`src/rtl/mem_dma_pkg.sv`:
```
// mem_dma_pkg: shared state encoding, mode constants and width defaults for mem_dma
package mem_dma_pkg;
    localparam int ADDR_W_DEF = 16;
    localparam int DATA_W_DEF = 8;
    localparam logic MODE_COPY = 1'b0;
    localparam logic MODE_FILL = 1'b1;
    typedef enum logic [1:0] {IDLE, RD, WR, FILL} state_t;
endpackage

```
`src/rtl/mem_dma_ptr.sv`:
```
// mem_dma_ptr: loadable W-bit pointer that steps up (or down when DOWN=1) with wrap
module mem_dma_ptr #(
    parameter int W    = 16,
    parameter bit DOWN = 1'b0
) (
    input  logic         clk,
    input  logic         rst_n,
    input  logic         i_load,
    input  logic [W-1:0] i_val,
    input  logic         i_step,
    output logic [W-1:0] o_q
);
    logic [W-1:0] r_q;
    // load wins over step; arithmetic wraps naturally at W bits
    always_ff @(posedge clk or negedge rst_n)
        if (!rst_n) r_q <= '0;
        else if (i_load) r_q <= i_val;
        else if (i_step) r_q <= DOWN ? r_q - 1'b1 : r_q + 1'b1;
    assign o_q = r_q;
endmodule

```
`src/rtl/mem_dma.sv`:
```
// mem_dma: block copy/fill bus initiator for a synchronous single-port memory.
// Optional running byte checksum of written data: define MEM_DMA_CHECKSUM_EN.
module mem_dma
    import mem_dma_pkg::*;
#(
    parameter int ADDR_W = ADDR_W_DEF,
    parameter int DATA_W = DATA_W_DEF
) (
    input  logic              CLK,
    input  logic              RESET_N,
    input  logic              Start,
    input  logic              Mode,
    input  logic [ADDR_W-1:0] SrcAddr,
    input  logic [ADDR_W-1:0] DstAddr,
    input  logic [ADDR_W-1:0] Length,
    input  logic [DATA_W-1:0] FillData,
    input  logic              Abort,
    output logic              Busy,
    output logic              Done,
    output logic [ADDR_W-1:0] Remaining,
    output logic              MemWE,
    output logic [ADDR_W-1:0] MemAddress,
    output logic [DATA_W-1:0] MemWData,
    input  logic [DATA_W-1:0] MemRData
`ifdef MEM_DMA_CHECKSUM_EN
    ,
    output logic [DATA_W-1:0] Checksum
`endif
);
    state_t            r_state;
    logic              r_done;
    logic [DATA_W-1:0] r_fill;
    logic              w_accept;
    logic              w_wr;
    logic              w_last;
    logic [ADDR_W-1:0] w_src;
    logic [ADDR_W-1:0] w_dst;
    logic [ADDR_W-1:0] w_rem;

    assign w_accept = (r_state == IDLE) && Start;
    assign w_wr     = (r_state == WR) || (r_state == FILL);
    assign w_last   = (w_rem == ADDR_W'(1));

    mem_dma_ptr #(.W(ADDR_W), .DOWN(1'b0)) u_src (
        .clk(CLK), .rst_n(RESET_N), .i_load(w_accept), .i_val(SrcAddr),
        .i_step(r_state == WR), .o_q(w_src)
    );
    mem_dma_ptr #(.W(ADDR_W), .DOWN(1'b0)) u_dst (
        .clk(CLK), .rst_n(RESET_N), .i_load(w_accept), .i_val(DstAddr),
        .i_step(w_wr), .o_q(w_dst)
    );
    mem_dma_ptr #(.W(ADDR_W), .DOWN(1'b1)) u_rem (
        .clk(CLK), .rst_n(RESET_N), .i_load(w_accept), .i_val(Length),
        .i_step(w_wr), .o_q(w_rem)
    );

    // transfer sequencing; Abort overrides completion so no Done follows an abort
    always_ff @(posedge CLK or negedge RESET_N) begin
        if (!RESET_N) begin
            r_state <= IDLE;
            r_done  <= 1'b0;
            r_fill  <= '0;
        end else begin
            r_done <= 1'b0;
            case (r_state)
                IDLE: if (Start) begin
                    r_fill <= FillData;
                    if (Length == '0) r_done <= 1'b1;
                    else r_state <= (Mode == MODE_FILL) ? FILL : RD;
                end
                RD: r_state <= Abort ? IDLE : WR;
                WR: begin
                    r_state <= (Abort || w_last) ? IDLE : RD;
                    r_done  <= !Abort && w_last;
                end
                FILL: begin
                    r_state <= (Abort || w_last) ? IDLE : FILL;
                    r_done  <= !Abort && w_last;
                end
                default: r_state <= IDLE;
            endcase
        end
    end

    assign Busy       = (r_state != IDLE);
    assign Done       = r_done;
    assign Remaining  = w_rem;
    assign MemWE      = w_wr;
    assign MemAddress = (r_state == RD) ? w_src : (w_wr ? w_dst : '0);
    // copy data flows straight from the memory's held DataOut to its DataIn
    assign MemWData   = (r_state == WR) ? MemRData : ((r_state == FILL) ? r_fill : '0);

`ifdef MEM_DMA_CHECKSUM_EN
    logic [DATA_W-1:0] r_sum;
    // modular sum of every byte written since the last accepted Start
    always_ff @(posedge CLK or negedge RESET_N)
        if (!RESET_N) r_sum <= '0;
        else if (w_accept) r_sum <= '0;
        else if (w_wr) r_sum <= r_sum + MemWData;
    assign Checksum = r_sum;
`endif
endmodule

```
`config.mk`:
```
export PLATFORM = asap7
export DESIGN_NAME = mem_dma
export DESIGN_NICKNAME = d
export VERILOG_FILES = /design/src/rtl/mem_dma_pkg.sv /design/src/rtl/mem_dma_ptr.sv /design/src/rtl/mem_dma.sv
export SDC_FILE = /design/constraint.sdc
export NUM_CORES = 1
export LEC_CHECK = 0
export BUFFER_PORTS_ARGS = -buffer_cell BUFx2_ASAP7_75t_R
export CAP_MARGIN = 25
export CORE_MARGIN = 0.75
export CORE_UTILIZATION = 35
export CORNER = BC
export DETAILED_ROUTE_END_ITERATION = 10
export GPL_TIMING_DRIVEN = 0
export MAX_ROUTING_LAYER = M5
export SLEW_MARGIN = 20
export SYNTH_ARGS = -nofsm -noshare
export SYNTH_HDL_FRONTEND = slang
export SYNTH_SLANG_ARGS = --single-unit
```
`constraint.sdc`:
```
# times in ps, capacitances in fF
create_clock -name CLK -period 444 [get_ports CLK]
set_input_delay 44.4 -clock CLK [delete_from_list [all_inputs] [get_ports CLK]]
set_output_delay 44.4 -clock CLK [all_outputs]
set_load 1 [all_outputs]
```
==> metrics.md, run 1 <==
| Metric | Value |
|---|---|
| WL/cell | `2.30 um` |
| DR iter-0 viols | `141` |
| CTS tree | `built` |
| CP arrival | `264 ps` |
| Chip width | `14.3 um` |
| Clock Latency Late Sink | `47 ps` |
| DRC errors left | `0` |
| Nets | `659` |
| Worst R2R Start | `u_src.o_q[6]` |
| CTS Root Cell | `BUFx4` |
| Mean Syn Cell Area | `0.140 um2` |
| Inst Count DP | `673` |
| Non-filler instance count after layout | `689` |
| Tot GR Track Use | `12.4%` |
| VDD IR max | `2.78 mV` |
| Post-synthesis adder-cell area fraction | `0%` |
| Worst R2R Setup Slack | `239 ps` |
| Final WS setup | `136 ps` |
| Post-CTS Repair Setup Buffers | `0` |
| # rows | `47` |
| Routed vias/inst | `7.18` |
| Tcrit/Tclk final | `69.4%` |
| Worst-Margin Slew | `224 ps` |
| Psw | `460 uW` |
| Hold_sp | `Abort` |
| Crit path largest cell delay | `55 ps` |
| Post-synthesis cell type count | `38` |
| CP max FO | `10` |
| Main combinational cell family by area after synthesis | `compound AO/OA/AOI/OAI gates` |
| Setup-failing EPs final | `0` |
| Initial Utilization | `35.4%` |
| Final Hold Fails | `0` |
| Gpl congestion | `0.667` |
| Max-cap violations | `0` |
| Crit path kind | `reg2out` |
| Leakage Power | `34.1 nW` |
| Unrepaired setup endpoints after global routing | `no` |
| Most used flip-flop cell after synthesis | `DFFASRHQNx1` |
| Post-Syn Area | `57.3 um2` |
| Fmax achieved | `3.25 GHz` |
| DP Worst Slack | `191 ps` |
| Post-cts hold buffer count | `0` |
| Num CTS Buffers | `9` |
| Commonest non-fill, non-tap cell in the layout | `BUFx2` |
| First-pass GRT wire length | `2440 um` |
| Vias | `4944` |
| Clock transition at the registers of the reported paths | `15 ps` |
| YS warnings | `1` |
| Num ports | `112` |
| P_int | `688 uW` |
| H-tree levels | `3` |
| Post-synthesis compound-gate area fraction | `27.1%` |
| DP HPWL | `1180 um` |
| Worst Setup Start Kind | `flop` |
| Clk pwr share | `14.7%` |
| Gates resized, CTS repair | `0` |
| Combinational Power Share | `47.4%` |
| WL M2 | `646 um` |
| Status | `finished, final reports clean` |
| Most common cell on crit path | `BUFx2` |
| DIE AREA | `204 um2` |
| Post-route minimum period | `308 ps` |
| Drt pass-1 iters | `4` |
| Ys async rst share | `100%` |
| PwrDens | `15800 nW/um2` |
| XOR/XNOR Fraction of Synth Area | `2.55%` |
| Final Max Slew Viols | `0` |
| Reg-to-Reg End | `u_src.o_q[11]` |
| Hold Crit Depth | `2` |
| Total routed wirelength | `1580 um` |
| M4 WL | `106 um` |
| Simple-gate share of the synthesized area | `24.5%` |
| PortBufs | `111` |
| Share of layout cells above drive strength 1 | `37.8%` |
| Fin Setup TNS | `0 ps` |
| Clock tree sinks | `59` |
| Grt ovf | `0` |
| Slowest CP cell | `DFFASRHQNx1` |
| Vias in the first global route | `4671` |
| Worst min-delay path class | `in2reg` |
| Worst Hold End | `Done` |
| M3 layer wire length in the routed design | `754 um` |
| #FFs+latches synth | `59` |
| Sequential share of the synthesized area | `39.1%` |
| Max clock buf depth | `2` |
| CP Buf/Inv Count | `5` |
| Register-to-Register Path Depth | `4` |
| CP Capture Type | `output pin` |
| Top delay family on crit path | `buffers and inverters` |
| Most frequent cells in the layout | `134 x BUFx2, 59 x DFFASRHQNx1, 59 x TIEHIx1, 40 x INVx1, 37 x AO21x1` |
| Final ANT Viol Nets | `0` |
| Synth-to-layout area growth | `26.5%` |
| Core Util, Final | `44.8%` |
| Antenna cells | `0` |
| Core area | `162 um2` |
| Reg power frac | `37.9%` |
| Die height | `14.3 um` |
| Total power | `1.15 mW` |
| CP Cell Sequence | `BUFx2 -> BUFx2 -> BUFx3 -> BUFx3 -> OAI21x1 -> BUFx2` |
| Clock Skew | `2.76 ps` |
| Largest net degree at the start of global routing | `60` |
| Required @ worst endpoint | `400 ps` |
| Slew headroom | `30.0%` |
| Switching share of total power | `40.0%` |
| Gate Count Post-Synth | `410` |
## how the worst max path moves through the flow
stage,startpoint,to,cells past startpoint
2_1_floorplan,r_state[1],MemAddress[10],5
3_3_place_gp,r_state[1],MemAddress[5],6
3_5_place_dp,r_state[1],MemAddress[5],6
4_1_cts,r_state[1],MemAddress[4],6
5_1_grt,r_state[1],MemAddress[4],6
6_report,r_state[1],MemAddress[5],6
## power by group through the flow
stage	combinational, mW	sequential [mW]	clock, mW
after global routing	0.571	0.442	0.178
after detailed placement	0.543	0.438	0
after CTS	0.546	0.434	0.171
after global placement	0.540	0.436	0
after floorplan	0.418	0.420	0
final	0.544	0.435	0.169
## cell families (layout without fill, tap and decap cells)
kind of cell              after synthesis  in the layout
and+or+nand+nor                       148            148
AOI/OAI and AO/OA                     126            126
buffers and inverters                  67            194
DFF                                    59             59
xor gates and xnor gates                9              9
other                                   1             59
## sequential cells by signal, indices dropped and copies added (netlist names)
register and count:
u_dst.o_q 16, u_rem.o_q 16, u_src.o_q 16, r_fill 8, r_state 2, Done 1
## worst reg2reg max path, stage by stage (launching register included)
cell	delay (ps)
DFFASRHQNx1	60
OR4x1	42
OR4x2	44
OR4x1	29
OA211x2	26
## metrics by stage
step                      instance area [um2]  hold slack [ps]
after floorplan                          59.8             27.5
after global placement                   70.6             52.6
after detailed placement                 70.6             53.6
after CTS                                72.4             4.56
after global routing                     72.4             2.87
final                                    72.4             6.99
## cell usage after synthesis, drive strengths merged, types with 2 or more instances
| library cell | number | area (um2) |
|---|---|---|
| AO31 | 4 | 0.933 |
| AND5 | 6 | 0.700 |
| AOI221 | 4 | 0.816 |
| AND4 | 5 | 0.510 |
| DFFASRHQN | 59 | 22.4 |
| AND2 | 22 | 1.92 |
| OR2 | 8 | 0.700 |
| OAI22 | 8 | 1.17 |
| NOR2 | 25 | 2.19 |
| INV | 40 | 1.75 |
| AOI211 | 3 | 0.525 |
| OA21 | 5 | 0.510 |
| AO21 | 37 | 3.24 |
| OA211 | 18 | 2.10 |
| AND3 | 15 | 1.31 |
| AO22 | 7 | 0.919 |
| OR3 | 23 | 2.01 |
| XOR2 | 4 | 0.642 |
| NAND2 | 18 | 1.57 |
| OAI21 | 21 | 2.45 |
| OA31 | 2 | 0.437 |
| AO32 | 6 | 0.700 |
| OR5 | 10 | 1.18 |
| BUF | 27 | 2.10 |
| XNOR2 | 5 | 0.816 |
| AO221 | 8 | 1.17 |
| OR4 | 11 | 1.14 |
| NAND3 | 4 | 0.642 |
## per-layer routing
metal	vias to the layer above	track usage, %	share of wire [%]
M1	1798	-	-
M2	2749	22.0	41
M3	305	18.5	48
M4	92	2.28	6.7
M5	0	3.71	4.7
M6	0	-	0
M7	-	-	0
## area by class of cell
cell class / instances / area [um2]
buffer: 27 / 2.10
clock buffer: 13 / 1.57
clock inverter: 3 / 0.233
fill: 928 / 89.3
inverter: 40 / 1.75
multi-input combinational: 283 / 31.0
sequential: 59 / 22.4
tap: 94 / 2.74
tie: 59 / 2.58
timing repair buffer: 111 / 8.09
Note: power is estimated with default switching activity, not from simulation.
==> run 2, diff against run 1 <==
--- a/config.mk
+++ b/config.mk
@@ -5,6 +5,7 @@
 export SDC_FILE = /design/constraint.sdc
 export NUM_CORES = 1
 export LEC_CHECK = 0
+export ABC_AREA = 1
 export BUFFER_PORTS_ARGS = -buffer_cell BUFx2_ASAP7_75t_R
 export CAP_MARGIN = 25
 export CORE_MARGIN = 0.75
==> constraint.sdc (replaced) <==
# times in ps, capacitances in fF
create_clock -name CLK -period 270 [get_ports CLK]
set_input_delay 27 -clock CLK [delete_from_list [all_inputs] [get_ports CLK]]
set_output_delay 27 -clock CLK [all_outputs]
set_load 1 [all_outputs]
==> run 2 against run 1 <==
Against the previous run:
- via count is 9.3% higher
- total power increased by 130%
- combinational power rose to 3.0 times the previous value
- largest power group unchanged
==> metrics.md, run 2 <==
| Metric | Value |
|---|---|
| Status | `finished, final reports clean` |
| Gpl congestion | `0.626 (-6.2%)` |
| Grt ovf | `0 (unchanged)` |
| YS warnings | `1 (unchanged)` |
| DP HPWL | `1310 um (+11%)` |
| Final Hold Fails | `0 (unchanged)` |
| #FFs+latches synth | `59 (unchanged)` |
| Commonest non-fill, non-tap cell in the layout | `BUFx2` |
| M4 WL | `148 um (+40%)` |
| Worst hold slack | `1.08 ps (-5.92 ps)` |
| Clock tree sinks | `59 (unchanged)` |
| Unrepaired setup endpoints after global routing | `no` |
| Worst Setup Start Kind | `flop` |
| Register area | `22.4 um2 (unchanged)` |
| Routed vias/inst | `6.66 (-7.2%)` |
| Post-synth top cells | `74 x INVx1, 63 x NOR2x1, 59 x DFFASRHQNx1, 46 x AO21x1, 38 x NAND2x1` |
| Clock Latency Late Sink | `47 ps (about the same)` |
| CP max FO | `10 (unchanged)` |
| CTS Root Cell | `BUFx4` |
| Sequential share of the synthesized area | `34.9% (-4.1 points)` |
| Final ANT Viol Nets | `0 (unchanged)` |
| VDD IR max | `6.27 mV (+130%)` |
| Final Max Slew Viols | `0 (unchanged)` |
| # rows | `49 (+4.3%)` |
| Most frequent cells in the layout | `161 x BUFx2, 74 x INVx1, 63 x NOR2x1, 59 x DFFASRHQNx1, 59 x TIEHIx1` |
| Max-cap violations | `0 (unchanged)` |
| Synth top area cells | `DFFASRHQNx1 35%, NOR2x1 8.6%, AO21x1 6.3%` |
| Core area | `179 um2 (+10%)` |
| Post-Syn Area | `64.0 um2 (+12%)` |
| Clock transition at the registers of the reported paths | `16 ps (about the same)` |
| WL M2 | `679 um (+5.1%)` |
| Drt pass-1 iters | `4 (unchanged)` |
| First-pass GRT wire length | `2680 um (+9.5%)` |
| DRC errors left | `0 (unchanged)` |
| CP Capture Type | `output pin` |
| Top-area cell type share of the netlist area | `34.9% (-4.1 points)` |
| CTS tree | `built` |
| Die height | `15.0 um (+5.1%)` |
| Vias | `5403 (+9.3%)` |
| Most used flip-flop cell after synthesis | `DFFASRHQNx1` |
| Worst-Margin Slew | `205 ps (-18.7 ps)` |
| Initial Utilization | `35.9% (+0.44 points)` |
| Nets | `777 (+18%)` |
| Num CTS Buffers | `9 (unchanged)` |
| Chip width | `15.0 um (+5.1%)` |
| Tot GR Track Use | `12.3% (-0.043 points)` |
| DIE AREA | `226 um2 (+11%)` |
| Post-synthesis cell type count | `38 (unchanged)` |
| Post-synth top area cell | `DFFASRHQNx1` |
| M3 layer wire length in the routed design | `830 um (+10%)` |
| Multi-input gate area | `36.1 um2 (+16%)` |
| Fin Setup TNS | `0 ps (unchanged)` |
| Top-count cell post-synth | `INVx1` |
| Slew headroom | `35.9% (+5.9 points)` |
| PwrDens | `32000 nW/um2 (+100%)` |
| PortBufs | `111 (unchanged)` |
| Max clock buf depth | `2 (unchanged)` |
| Num ports | `112 (unchanged)` |
| Largest net degree at the start of global routing | `60 (unchanged)` |
| Leakage Power | `38.9 nW (+14%)` |
| Post-route minimum period | `253 ps` |
| H-tree levels | `3 (unchanged)` |
| Tcrit/Tclk final | `93.6%` |
| Setup-failing EPs final | `0 (unchanged)` |
| Ys async rst share | `100% (unchanged)` |
| Filler instances | `988 (+6.5%)` |
| DR iter-0 viols | `116 (-18%)` |
| Required @ worst endpoint | `243 ps (-157 ps)` |
| Mean Syn Cell Area | `0.130 um2 (-7.0%)` |
| Crit path kind | `reg2out` |
| Worst min-delay path class | `in2reg` |
| Fmax achieved | `3.96 GHz` |
| CP arrival | `226 ps (-38 ps)` |
| Synth-to-layout area growth | `27.7%` |
| Share of layout cells above drive strength 1 | `33.1% (-4.7 points)` |
| Antenna cells | `0 (unchanged)` |
| Total routed wirelength | `1720 um (+8.5%)` |
| Clock Skew | `3.28 ps (+0.520 ps)` |
| WL/cell | `2.12 um (-7.8%)` |
| Vias in the first global route | `5300 (+13%)` |
| Gate Count Post-Synth | `493 (+20%)` |
run 2: path summary, 6_finish.rpt:
check	from	endpoint	slack, ps	depth (start not counted)
worst max-delay path	r_state[1]	MemAddress[10]	17	5
worst min-delay path	SrcAddr[13]	u_src.o_q[13]	1	4
worst min register to register	u_src.o_q[5]	u_src.o_q[5]	42	1
worst max register to register	u_rem.o_q[2]	u_rem.o_q[15]	74	6
min in group asynchronous	RESET_N	u_src.o_q[12]	21	1
max in group asynchronous	RESET_N	u_rem.o_q[5]	208	1
run 2: layer usage:
metal	up-vias	track usage (%)	share of wire, %
M3	328	19.3	48
M4	65	2.57	8.6
M5	0	2.24	3.4
M1	2028	-	-
M6	0	-	0
M7	-	-	0
M2	2982	22.0	40
run 2: area by class of cell:
class                           count  area share, %
Clock inverter                      1         0.0892
Clock buffer                       15           1.98
Multi-Input combinational cell    334           44.2
Inverter                           77           4.19
Tie cell                           59           3.16
Sequential cell                    59           27.4
Buffer                             22           2.55
Tap cell                           98           3.50
Timing Repair Buffer              146           13.0
run 2: critical path, cell delays in order (launching register included):
cell and delay (ps):
DFFASRHQNx1 46, INVx1 30, BUFx2 33, BUFx2 32, AO22x1 22, BUFx2 14
run 2: stage by stage:
step / cells / setup slack [ps] / utilization (%) / area (um2) / power (mW)
after detailed placement: 760 / 68.9 / 43.4 / 77.5 / 2.35
after global routing: 811 / 6.91 / 45.8 / 81.8 / 2.72
after global placement: 760 / 69.1 / 43.4 / 77.5 / 2.33
after floorplan: 551 / 94.4 / - / 66.6 / 1.99
after CTS: 811 / 16.3 / 45.8 / 81.8 / 2.63
final: 811 / 17.3 / 45.8 / 81.8 / 2.62
run 2: cells by family after synthesis:
group           share of synthesized area (%)
simple gates                             25.6
compound gates                           28.3
buf+inv                                  8.61
flops                                    34.9
xor+xnor                                 2.53
other cells                            0.0683
run 2: timing repair:
item	in CTS	in global routing
setup buffers	0	0
gates resized for setup	0	0
hold endpoints to repair	34	0
hold buffers	35	0
run 2: where the power goes:
group          leakage, nW  internal [mW]  switching [mW]
combinational         30.7          0.717           0.906
clock                 1.29          0.141           0.123
sequential            6.85          0.567           0.164
total                 38.9           1.43            1.19
==> run 3, diff against run 2 <==
--- a/config.mk
+++ b/config.mk
@@ -9,11 +9,13 @@
 export BUFFER_PORTS_ARGS = -buffer_cell BUFx2_ASAP7_75t_R
 export CAP_MARGIN = 25
 export CORE_MARGIN = 0.75
-export CORE_UTILIZATION = 35
+export CORE_UTILIZATION = 51
 export CORNER = BC
 export DETAILED_ROUTE_END_ITERATION = 10
 export GPL_TIMING_DRIVEN = 0
 export MAX_ROUTING_LAYER = M5
+export PLACE_DENSITY = 0.8
+export REMOVE_ABC_BUFFERS = 1
 export SLEW_MARGIN = 20
 export SYNTH_ARGS = -nofsm -noshare
 export SYNTH_HDL_FRONTEND = slang
==> run 3 against run 2 <==
Against the previous run:
- sequential share of layout area is 0.72 points higher
- first-iteration DRC count grew 7.8%
- highest routed layer unchanged
- setup slack lost 6.4 ps
- sequential cell count did not move
- register-to-register slack got worse by 53 ps
- core utilization rose by 19 points
- routed wire length decreased by 13%
- critical path depth down 1
- clock power grew 12%
- via count fell by 0.41%
- clock-buffer cell count increased by 1
- total power down 1.9%
==> metrics.md, run 3 (same netlist as run 2, synthesis figures left out) <==
| Metric | Value |
|---|---|
| Fmax achieved | `3.86 GHz (-2.5%)` |
| CP Cell Sequence | `INVx3 -> NOR2x1 -> AO22x1 -> BUFx2` |
| Tot GR Track Use | `14.7% (+2.4 points)` |
| Clock Skew | `2.84 ps (-0.441 ps)` |
| Total routed wirelength | `1500 um (-13%)` |
| CP max FO | `35 (+25)` |
| Multi-input gate area | `36.2 um2 (+0.24%)` |
| Inst Count DP | `722 (-5.0%)` |
| Area after DPL | `75.0 um2 (-3.3%)` |
| Antenna cells | `0 (unchanged)` |
| Setup-failing EPs final | `0 (unchanged)` |
| First-pass GRT wire length | `2370 um (-11%)` |
| DP HPWL | `1060 um (-19%)` |
| Chip width | `12.7 um (-15%)` |
| Largest net degree at the start of global routing | `60 (unchanged)` |
| Core Util, Final | `64.4% (+19 points)` |
| DIE AREA | `161 um2 (-29%)` |
| Required @ worst endpoint | `243 ps (about the same)` |
| Max-cap violations | `0 (unchanged)` |
| Crit path largest cell delay | `52 ps (+5 ps)` |
| Share of layout cells above drive strength 1 | `31.1% (-2.0 points)` |
| Final Cell Area | `79.7 um2 (-2.5%)` |
| Commonest non-fill, non-tap cell in the layout | `BUFx2` |
| DR iter-0 viols | `125 (+7.8%)` |
| Routed vias/inst | `6.95 (+4.4%)` |
| Final ANT Viol Nets | `0 (unchanged)` |
| PortBufs | `111 (unchanged)` |
| Leakage Power | `37.6 nW (-3.3%)` |
| Slowest CP cell | `DFFASRHQNx1` |
| Vias in the first global route | `5211 (-1.7%)` |
| Clock Latency Late Sink | `45 ps (about the same)` |
| Num CTS Buffers | `9 (unchanged)` |
| Drt pass-1 iters | `4 (unchanged)` |
| Final WS setup | `10.8 ps (-6.44 ps)` |
| Vias | `5381 (-0.41%)` |
| Worst Setup Start Kind | `flop` |
| VDD IR max | `13.6 mV (+120%)` |
| Final Max Slew Viols | `0 (unchanged)` |
| Slew headroom | `36.8% (+0.98 points)` |
| Filler instances | `711 (-28%)` |
| H-tree levels | `3 (unchanged)` |
| Final Hold Fails | `0 (unchanged)` |
| Gpl congestion | `0.636 (+1.5%)` |
| Status | `finished, final reports clean` |
| WL/cell | `1.93 um (-8.7%)` |
| Post-route minimum period | `259 ps (+6.44 ps)` |
| CTS tree | `built` |
| Max clock buf depth | `2 (unchanged)` |
| Clock tree sinks | `59 (unchanged)` |
| DP Worst Slack | `-119 ps (-188 ps)` |
| Worst-Margin Slew | `202 ps (-3.12 ps)` |
| Most frequent cells in the layout | `147 x BUFx2, 73 x INVx1, 63 x NOR2x1, 59 x DFFASRHQNx1, 59 x TIEHIx1` |
| Crit path kind | `reg2out` |
| CTS Root Cell | `BUFx4` |
| Non-filler instance count after layout | `774 (-4.6%)` |
| Nets | `756 (-2.7%)` |
| Die height | `12.7 um (-15%)` |
| Clock transition at the registers of the reported paths | `14 ps (-2 ps)` |
| Worst min-delay path class | `in2reg` |
| Total power | `2.57 mW (-1.9%)` |
| Synth-to-layout area growth | `24.4%` |
| CP arrival | `232 ps (+6 ps)` |
| Initial Utilization | `51.7% (+16 points)` |
| Num ports | `112 (unchanged)` |
| Unrepaired setup endpoints after global routing | `no` |
| DRC errors left | `0 (unchanged)` |
| PwrDens | `32200 nW/um2 (+0.66%)` |
| Grt ovf | `0 (unchanged)` |
| Core area | `124 um2 (-31%)` |
| Tcrit/Tclk final | `96.0% (+2.4 points)` |
| Register area | `22.4 um2 (unchanged)` |
| # rows | `41 (-16%)` |
| CP Capture Type | `output pin` |
==> run 3: worst paths after layout <==
| kind | start | end | slack (ps) | cells past startpoint |
|---|---|---|---|---|
| worst min register to register | u_src.o_q[5] | u_src.o_q[5] | 42 | 1 |
| min in group asynchronous | RESET_N | u_src.o_q[11] | 22 | 1 |
| max in group asynchronous | RESET_N | u_rem.o_q[10] | 210 | 1 |
| worst min-delay path | Abort | r_state[1] | 1 | 4 |
| worst max-delay path | r_state[1] | MemAddress[4] | 11 | 4 |
| worst max register to register | r_state[1] | u_src.o_q[14] | 21 | 5 |
==> run 3: worst max-delay path: cells and delay by family (launching register included) <==
kind	cells	cell delay (ps)
AO/OA/AOI/OAI	1	33
AND/OR/NAND/NOR	1	45
flip-flops	1	52
buffers and inverters	2	49
==> run 3: final cells by class <==
| class | instances | share of cell area, % |
|---|---|---|
| Sequential cell | 59 | 28.1 |
| Multi-Input combinational cell | 335 | 45.4 |
| Tap cell | 82 | 3.00 |
| Clock buffer | 16 | 2.45 |
| Tie cell | 59 | 3.24 |
| Timing Repair Buffer | 146 | 13.5 |
| Inverter | 77 | 4.34 |
==> run 3: per-stage QoR <==
step                hold slack (ps)  setup TNS (ps)
floorplan                      10.1           -1160
global placement               40.7           -4324
detailed placement             41.5           -4431
CTS                           0.173               0
global route                   1.56               0
finish                         1.32               0
==> run 3: timing repair <==
| action | 4_1_cts | 5_1_grt |
|---|---|---|
| pin swaps | 0 | 1 |
| hold buffers | 33 | 0 |
| gates cloned | 0 | 1 |
| setup endpoints to repair | 70 | 2 |
| resized for setup | 2 | 0 |
| hold endpoints to repair | 33 | 0 |
| setup buffers | 2 | 0 |
==> run 3: routing by layer <==
layer | wire length (um) | track usage [%]
M7 | 0 | -
M4 | 160 | 2.45
M2 | 524 | 25.4
M3 | 756 | 23.7
M6 | 0 | -
M5 | 55 | 3.46
==> run 3: power breakdown <==
group	internal (mW)	switching, mW
clock	0.176	0.121
sequential	0.567	0.177
combinational	0.671	0.857
total	1.41	1.15
